--- src/rtl/fa.sv ---
// One-bit full adder cell used as the single datapath adder of the
// bit-serial adder.
module fa (
    output logic S,
    output logic Cout,
    input  logic A,
    input  logic B,
    input  logic Cin
);

    // Sum and carry of one bit pair plus incoming carry.
    always_comb begin
        S    = A ^ B ^ Cin;
        Cout = (A & B) | (Cin & (A ^ B));
    end

endmodule

--- src/rtl/serial_adder.sv ---
// Bit-serial N-bit adder: one full adder cell processes one bit pair per
// clock, LSB first, with the carry held in a flop between cycles. The
// result registers are only written on the final bit, so the partial sum
// being assembled never shows on the sum output.
module serial_adder #(
    parameter int N = 8
) (
    input  logic         clk,
    input  logic         rst,
    input  logic         start,
    input  logic [N-1:0] a,
    input  logic [N-1:0] b,
    input  logic         cin,
    output logic         busy,
    output logic         done,
    output logic [N-1:0] sum,
    output logic         cout
);

    // The counter needs one extra bit so that an N=1 instance still has a
    // legal, non-zero-width counter.
    localparam int CW = $clog2(N) + 1;

    localparam logic IDLE = 1'b0;
    localparam logic RUN  = 1'b1;

    logic          state_q, state_d;
    logic [CW-1:0] cnt_q,   cnt_d;
    logic          carry_q, carry_d;
    logic [N-1:0]  aSh_q,   aSh_d;
    logic [N-1:0]  bSh_q,   bSh_d;
    logic [N-1:0]  sSh_q,   sSh_d;
    logic [N-1:0]  sum_q,   sum_d;
    logic          cout_q,  cout_d;
    logic          done_q,  done_d;

    logic          sBit;
    logic          cBit;
    logic [N-1:0]  sShift;

    fa u_fa (
        .S    (sBit),
        .Cout (cBit),
        .A    (aSh_q[0]),
        .B    (bSh_q[0]),
        .Cin  (carry_q)
    );

    // Next-state logic: capture operands on an accepted start, then shift
    // one bit through the adder per cycle and publish the result on the
    // last bit.
    always_comb begin
        state_d = state_q;
        cnt_d   = cnt_q;
        carry_d = carry_q;
        aSh_d   = aSh_q;
        bSh_d   = bSh_q;
        sSh_d   = sSh_q;
        sum_d   = sum_q;
        cout_d  = cout_q;
        done_d  = 1'b0;
        sShift  = sSh_q >> 1;
        sShift[N-1] = sBit;

        case (state_q)
            IDLE: begin
                if (start) begin
                    aSh_d   = a;
                    bSh_d   = b;
                    carry_d = cin;
                    cnt_d   = '0;
                    state_d = RUN;
                end
            end
            RUN: begin
                aSh_d   = aSh_q >> 1;
                bSh_d   = bSh_q >> 1;
                sSh_d   = sShift;
                carry_d = cBit;
                cnt_d   = cnt_q + CW'(1);
                if (cnt_q == CW'(N - 1)) begin
                    sum_d   = sShift;
                    cout_d  = cBit;
                    done_d  = 1'b1;
                    state_d = IDLE;
                end
            end
            default: state_d = IDLE;
        endcase
    end

    // State register with synchronous reset taking priority over all inputs.
    always_ff @(posedge clk) begin
        if (rst) begin
            state_q <= IDLE;
            cnt_q   <= '0;
            carry_q <= 1'b0;
            aSh_q   <= '0;
            bSh_q   <= '0;
            sSh_q   <= '0;
            sum_q   <= '0;
            cout_q  <= 1'b0;
            done_q  <= 1'b0;
        end else begin
            state_q <= state_d;
            cnt_q   <= cnt_d;
            carry_q <= carry_d;
            aSh_q   <= aSh_d;
            bSh_q   <= bSh_d;
            sSh_q   <= sSh_d;
            sum_q   <= sum_d;
            cout_q  <= cout_d;
            done_q  <= done_d;
        end
    end

    assign busy = (state_q == RUN);
    assign done = done_q;
    assign sum  = sum_q;
    assign cout = cout_q;

endmodule

--- config.mk ---
export PLATFORM = ihp-sg13g2
export DESIGN_NAME = serial_adder
export DESIGN_NICKNAME = d
export VERILOG_FILES = /design/src/rtl/fa.sv /design/src/rtl/serial_adder.sv
export SDC_FILE = /design/constraint.sdc
export NUM_CORES = 1
export LEC_CHECK = 0
export ABC_AREA = 1
export BUFFER_PORTS_ARGS = -buffer_cell sg13g2_buf_2
export CORE_MARGIN = 20
export CORE_UTILIZATION = 33
export DETAILED_ROUTE_END_ITERATION = 6
export GPL_TIMING_DRIVEN = 1
export PLACE_DENSITY = 0.6
export SYNTH_ARGS = -nofsm -noshare
export SYNTH_HDL_FRONTEND = slang
export SYNTH_SLANG_ARGS = --single-unit
--- constraint.sdc ---
create_clock -name clk -period 0.9 [get_ports clk]
set_input_delay 0.18 -clock clk [delete_from_list [all_inputs] [get_ports clk]]
set_output_delay 0.18 -clock clk [all_outputs]
set_load 0.02 [all_outputs]
==> results of run 1 <==
-- what timing repair did --
action / 4_1_cts / 5_1_grt
setup buffers: 1 / 0
gates cloned: 0 / 0
setup endpoints to repair: 9 / 16
pin swaps: 0 / 0
gates resized for setup: 3 / 6
-- metrics by stage --
step           total power, W  instances  TNS [ns]  utilization (%)  setup slack, ns
4_1_cts               0.00348        280         0             42.9           0.0379
3_5_place_dp          0.00271        269         0             41.1         0.000397
5_1_grt               0.00359        280   -0.0734             43.1          -0.0220
6_report              0.00345        280         0             43.1           0.0420
2_1_floorplan         0.00263        226         0                -          0.00954
3_3_place_gp          0.00270        269         0             41.1           0.0279
-- sequential cells by signal, indices dropped and copies added (netlist names) --
| name | flops |
|---|---|
| bSh_q | 8 |
| busy | 1 |
| carry_q | 1 |
| cnt_q | 4 |
| sum | 8 |
| done | 1 |
| cout | 1 |
| aSh_q | 8 |
| sSh_q | 7 |
-- area by class of cell --
cell class	instances	area (sq um)	share of cell area, %
inverters	10	67.1	1.67
clock buffers	9	131	3.24
flip-flops and latches	39	1910	47.5
tie cells	39	283	7.02
multi-input cells	126	1090	27.1
clock inverters	1	5.44	0.135
repair buffers	56	541	13.4
-- worst max path at each step --
stage                     cells past startpoint        to  start  slack, ns
after floorplan                               7      cout   busy       0.01
after global placement                        6    sum[0]   busy       0.03
after detailed placement                      4  bSh_q[5]   busy     0.0004
after CTS                                     5   carry_q   busy       0.04
after global routing                          7    sum[0]   busy      -0.02
final                                         7    sum[0]   busy       0.04
-- logic make-up after synthesis --
logic type / synth area share [%]
other: 0.224
AND/OR/NAND/NOR: 16.1
flip-flops: 58.9
buffers and inverters: 7.44
AO/OA/AOI/OAI: 17.4
-- power groups by stage --
stage,logic [W],clock network (W),registers (W)
detailed placement,0.000218,0,0.00249
finish,0.000235,0.000760,0.00246
CTS,0.000231,0.000792,0.00246
floorplan,0.000151,0,0.00248
global placement,0.000216,0,0.00249
global route,0.000267,0.000861,0.00246
-- metal layers --
metal	routed length, um	vias up	track usage (%)
Metal2	3270	586	11.6
Metal1	-	809	-
Metal4	26	0	0
Metal5	0	-	0
Metal3	2370	4	6.56
-- cell usage in the layout (no fill, tap or decap) --
master,n
nand2_1,39
tiehi,39
dfrbpq_1,38
buf_2,36
a21oi_1,31
nor2_1,16
a22oi_1,16
buf_4,14
buf_1,13
o21ai_1,12
inv_1,10
nor2_2,3
nand3_1,2
nor3_1,2
buf_8,2
inv_8,1
nor2b_2,1
nor2b_1,1
nand2_2,1
nand2b_1,1
nor3_2,1
dfrbpq_2,1
-- critical path, stage by stage, from the launching register on --
cell      delay [ns]
dfrbpq_2        0.20
buf_8           0.09
inv_8           0.03
nor2_2          0.06
nor2b_2         0.13
buf_2           0.12
nand2_1         0.06
a21oi_1         0.07
==> summary.txt, run 1 <==
Outcome
  – Status: finished clean

STA
  – Final Setup Violations: 0
  – Fin Hold WS: ~0.13 ns
  – Count of pins over their slew limit: 0
  – Slew HR: slightly above 90%
  – Period utilization: between 90% and 100%
  – Setup Skew: roughly 0.0056 ns
  – Max-fanout violation count: 0
  – Fmax: roughly 1.2 GHz
  – Hold Violations, Final: 0
  – RSZ-0062 raised after global routing: yes
  – Fin crit period: between 0.8 and 0.9 ns
  – Worst-margin pin slew: around 0.18 ns

Placement
  – Cell area after placement: 3840 sq um
  – Post-DP HPWL: between 4000 and 5000 um
  – I/O Buffers: 30
  – GP Congestion: between 0.4 and 0.5

Synthesis
  – Post-synth top cells: nand2_1, dfrbpq_1, a21oi_1
  – Ranking of synthesized cells by area: dfrbpq_1, nand2_1, a21oi_1
  – Cells after Synth: around 190
  – Synth Flop Type: dfrbpq_1
  – Seq cells post-synth: 39
  – Count of cell types in the netlist: 21
  – Synth Cell Area: 3250 sq um
  – Most common cell in the netlist: nand2_1
  – Synth Warn #: 1
  – Register area share after synthesis: 58.9%
  – Synth area leader: dfrbpq_1
  – Mean Syn Cell Area: roughly 17 sq um
  – Yosys top cell area share: 58.9%

Floorplan
  – Die Span Y: approximately 140 um
  – Row count: 25
  – I/O pin cnt: 31
  – Tap cells: 0
  – Die extent in x: 139 um
  – Die area: just under 20000 sq um
  – Core Area: 9340 sq um
  – Initial Util: approximately a third

GRT
  – Vias in the first global route: around 1500
  – GRT overflow: 0
  – Initial antenna violation count: 0
  – Largest net degree at the start of global routing: 9
  – GRT Total Usage: 4.39%
  – First-pass GRT wire length: around 9200 um

Setup path
  – Worst Reg-to-Reg Cells: 7
  – FF-to-FF Start: busy
  – R2r setup slk: roughly 0.042 ns
  – Capture point of the worst reg-to-reg path: sum[0]
  – Critical path arrival: around 0.96 ns
  – Crit path kind: flop to flop
  – Worst Setup End Kind: flop
  – Worst-path fanout max: 5
  – Worst EP required: 1.00 ns
  – CP startpoint kind: flop

CTS
  – H-tree levels: 3
  – Clk root buf: buf_4
  – Clock transition at path regs: roughly 0.04 ns
  – CTS tree: built
  – Max clock buf depth: 2
  – Clock Sinks: 39
  – Hold_buf cts: 0
  – CTS buffer count: 9
  – Clk Latency, worst-skew pair: ~0.23 ns

Detailed routing
  – Via/cell ratio: 5.00
  – Total wire length: 5670 um
  – DR vias: about 1400
  – Initial DRC Count: between 40 and 50
  – DRT antenna net count: 0
  – Final routed DRC violation total: 0
  – Post-DR wirelength/cell: 20.2 um
  – DR pass1 iterations: 4

Power
  – Switching power total: between 0.0005 and 0.0006 W
  – Logic pwr share: 6.8%
  – Clock Power Share: between 20% and 30%
  – Cell area power density: between 800 and 900 nW/um^2
  – Sequential power share: a little under three quarters
  – Leak: between 300 and 400 nW
  – Max VDD drop: between 6000 and 7000 uV
  – Internal power: 0.00290 W
  – Sw Share: 16.0%

Finish
  – P&R area growth vs syn: 24.1%
  – N_diodes: 0
  – Fill count: 600
  – Share of layout cells above drive strength 1: a little over a fifth
  – Final nets: 301
  – Post-route cell area: a little over 4000 sq um

Min path
  – Worst hold path startpoint: a[4]
  – Hold Path Class: primary input to flop
  – Hold path depth: 3
  – Hold EP: aSh_q[4]

Flow run
  – Max-cap viol count: 0
No activity file was read; power rests on OpenSTA's default activity.
==> run 2: changes to the inputs <==
--- a/config.mk
+++ b/config.mk
@@ -8,10 +8,11 @@
 export ABC_AREA = 1
 export BUFFER_PORTS_ARGS = -buffer_cell sg13g2_buf_2
 export CORE_MARGIN = 20
-export CORE_UTILIZATION = 33
+export CORE_UTILIZATION = 30
 export DETAILED_ROUTE_END_ITERATION = 6
 export GPL_TIMING_DRIVEN = 1
-export PLACE_DENSITY = 0.6
+export PLACE_DENSITY = 0.56
 export SYNTH_ARGS = -nofsm -noshare
 export SYNTH_HDL_FRONTEND = slang
+export SYNTH_HIERARCHICAL = 1
 export SYNTH_SLANG_ARGS = --single-unit
==> run 2 against run 1 <==
Final cell count up 1.1%. Largest cell class unchanged. Register-to-register slack hardly changed. Critical endpoint is now busy. Setup slack better by 0.0053 ns. Non-clock buffer count up 7. Synthesized cell count shrank 1.1%. Total power grew 0.64%.
==> summary.txt, run 2 <==
Outcome
  – Status: finished clean

GRT
  – Initial antenna violation count: 0
  – GRT Total Usage: 3.89%
  – GRT overflow: 0
  – Vias in the first global route: about 1600
  – First-pass GRT wire length: 9240 um
  – Largest net degree at the start of global routing: 9

Synthesis
  – Mean Syn Cell Area: around 18 sq um
  – Post-synth top cells: dfrbpq_1, a21oi_1, nand2_1
  – Register area share after synthesis: 57.5%
  – Seq cells post-synth: 39
  – Ranking of synthesized cells by area: dfrbpq_1, a21oi_1, a22oi_1
  – Synth Cell Area: about 3300 sq um
  – Synth Warn #: 4
  – Synth area leader: dfrbpq_1
  – Cells after Synth: 186
  – Synth Flop Type: dfrbpq_1
  – Count of cell types in the netlist: 21
  – Most common cell in the netlist: dfrbpq_1
  – Yosys top cell area share: approximately 57%

CTS
  – CTS buffer count: 9
  – Clk root buf: buf_4
  – H-tree levels: 3
  – CTS tree: built
  – Clk Latency, worst-skew pair: roughly 0.23 ns
  – Clock Sinks: 39
  – Max clock buf depth: 2
  – Clock transition at path regs: ~0.040 ns
  – Hold_buf cts: 0

STA
  – Period utilization: between 90% and 100%
  – Setup Skew: between 0.007 and 0.008 ns
  – Setup TNS: 0 ns
  – Worst-margin pin slew: 0.170 ns
  – RSZ-0062 raised after global routing: yes
  – Hold Violations, Final: 0
  – Count of pins over their slew limit: 0
  – Fin crit period: between 0.8 and 0.9 ns
  – Max-fanout violation count: 0
  – Slew HR: roughly 93%
  – Final Setup Violations: 0
  – Fmax: approximately 1.2 GHz

Setup path
  – Critical path arrival: around 0.67 ns
  – Crit path kind: flop to primary output
  – Worst Setup End Kind: primary output
  – Worst EP required: 0.72 ns
  – Worst-path fanout max: 6
  – CP startpoint kind: flop

Power
  – Cell area power density: 824 nW/um^2
  – Max VDD drop: approximately 5700 uV
  – Leak: ~420 nW
  – Tot Pwr: 0.00348 W

Finish
  – Final Core Density: 39.5%
  – Final nets: around 300
  – Share of layout cells above drive strength 1: 28.3%
  – Most frequent cells in the layout: tiehi, dfrbpq_1, buf_2
  – N_diodes: 0
  – Leading cell type in the layout, fill and taps excluded: tiehi
  – P&R area growth vs syn: 27.0%

Flow run
  – Max-cap viol count: 0

Floorplan
  – Initial Util: 31.1%
  – Die Span Y: roughly 150 um
  – Die area: around 21000 sq um
  – I/O pin cnt: 31
  – Core Area: roughly 11000 sq um
  – Die extent in x: roughly 150 um
  – Tap cells: 0
  – Row count: 27

Detailed routing
  – DR pass1 iterations: 4
  – Via/cell ratio: 5.09
  – DR vias: 1441
  – Total wire length: approximately 5700 um
  – Final routed DRC violation total: 0
  – Initial DRC Count: 46
  – Post-DR wirelength/cell: 20.1 um
  – DRT antenna net count: 0

Placement
  – I/O Buffers: 30
  – GP Congestion: roughly 0.5
  – Post-DP HPWL: between 4000 and 5000 um

Min path
  – Hold Path Class: primary input to flop
==> run 2: changes by cell type after synthesis, moves of 2 or more <==
cell	before	now
a21oi_1	31	26
buf_1	3	6
inv_1	9	12
inv_2	0	2
nand2_1	40	19
nor2_1	16	3
nor2_2	3	12
nor3_1	2	12
nor3_2	1	9
==> run 2: layer usage <==
| metal | track usage (%) | vias up | routed length (um) |
|---|---|---|---|
| Metal1 | - | 830 | - |
| Metal2 | 10.2 | 604 | 3300 |
| Metal5 | 0 | - | 0 |
| Metal3 | 5.91 | 7 | 2350 |
| Metal4 | 0 | 0 | 21 |
==> run 2: layout make-up <==
class                      count  area [sq um]
timing repair buffer          63           648
sequential                    39          1910
fill                         691          6460
multi-input combinational    118          1160
clock buffer                   9           131
tie                           39           283
inverter                      14          79.8
clock inverter                 1          5.44
==> run 2: path summary, 6_finish.rpt <==
check            from       end  slack [ns]  cells past startpoint
max              busy      busy        0.05                      3
min              b[1]  bSh_q[1]        0.13                      3
min reg2reg  sSh_q[4]  sSh_q[3]        0.30                      2
max reg2reg      busy   carry_q        0.05                      6
==> run 2: kinds of logic after synthesis <==
logic type | Yosys count | synth area share (%)
and+or+nand+nor | 62 | 18.6
DFF | 39 | 57.5
buffers and inverters | 28 | 7.37
xor gates and xnor gates | 1 | 0.437
other | 1 | 0.218
AOI/OAI and AO/OA | 55 | 15.9
==> run 2: critical path, stage by stage, from the launching register on <==
cell and delay [ns]:
dfrbpq_2 0.19, buf_2 0.10, buf_8 0.09, buf_8 0.07
==> run 2: report_power, final <==
part	total, W	internal (W)	switching [W]
Clock	0.000760	0.000370	0.000390
Combinational	0.000257	0.000115	0.000142
Sequential	0.00246	0.00243	0.0000292
==> run 2: what timing repair did <==
action / 4_1_cts / 5_1_grt
setup buffers: 1 / 3
cloned: 0 / 0
setup endpoints to repair: 2 / 9
pin swaps: 0 / 3
resized for setup: 7 / 3
==> run 2: metrics by stage <==
step	hold WS [ns]	cell area (sq um)	setup WS, ns	cells
4_1_cts	0.120	4180	0.0304	280
5_1_grt	0.113	4220	-0.00177	283
3_5_place_dp	0.295	4000	-0.00276	269
6_report	0.131	4220	0.0473	283
2_1_floorplan	0.278	3600	0.0855	224
3_3_place_gp	0.293	4000	0.0159	269
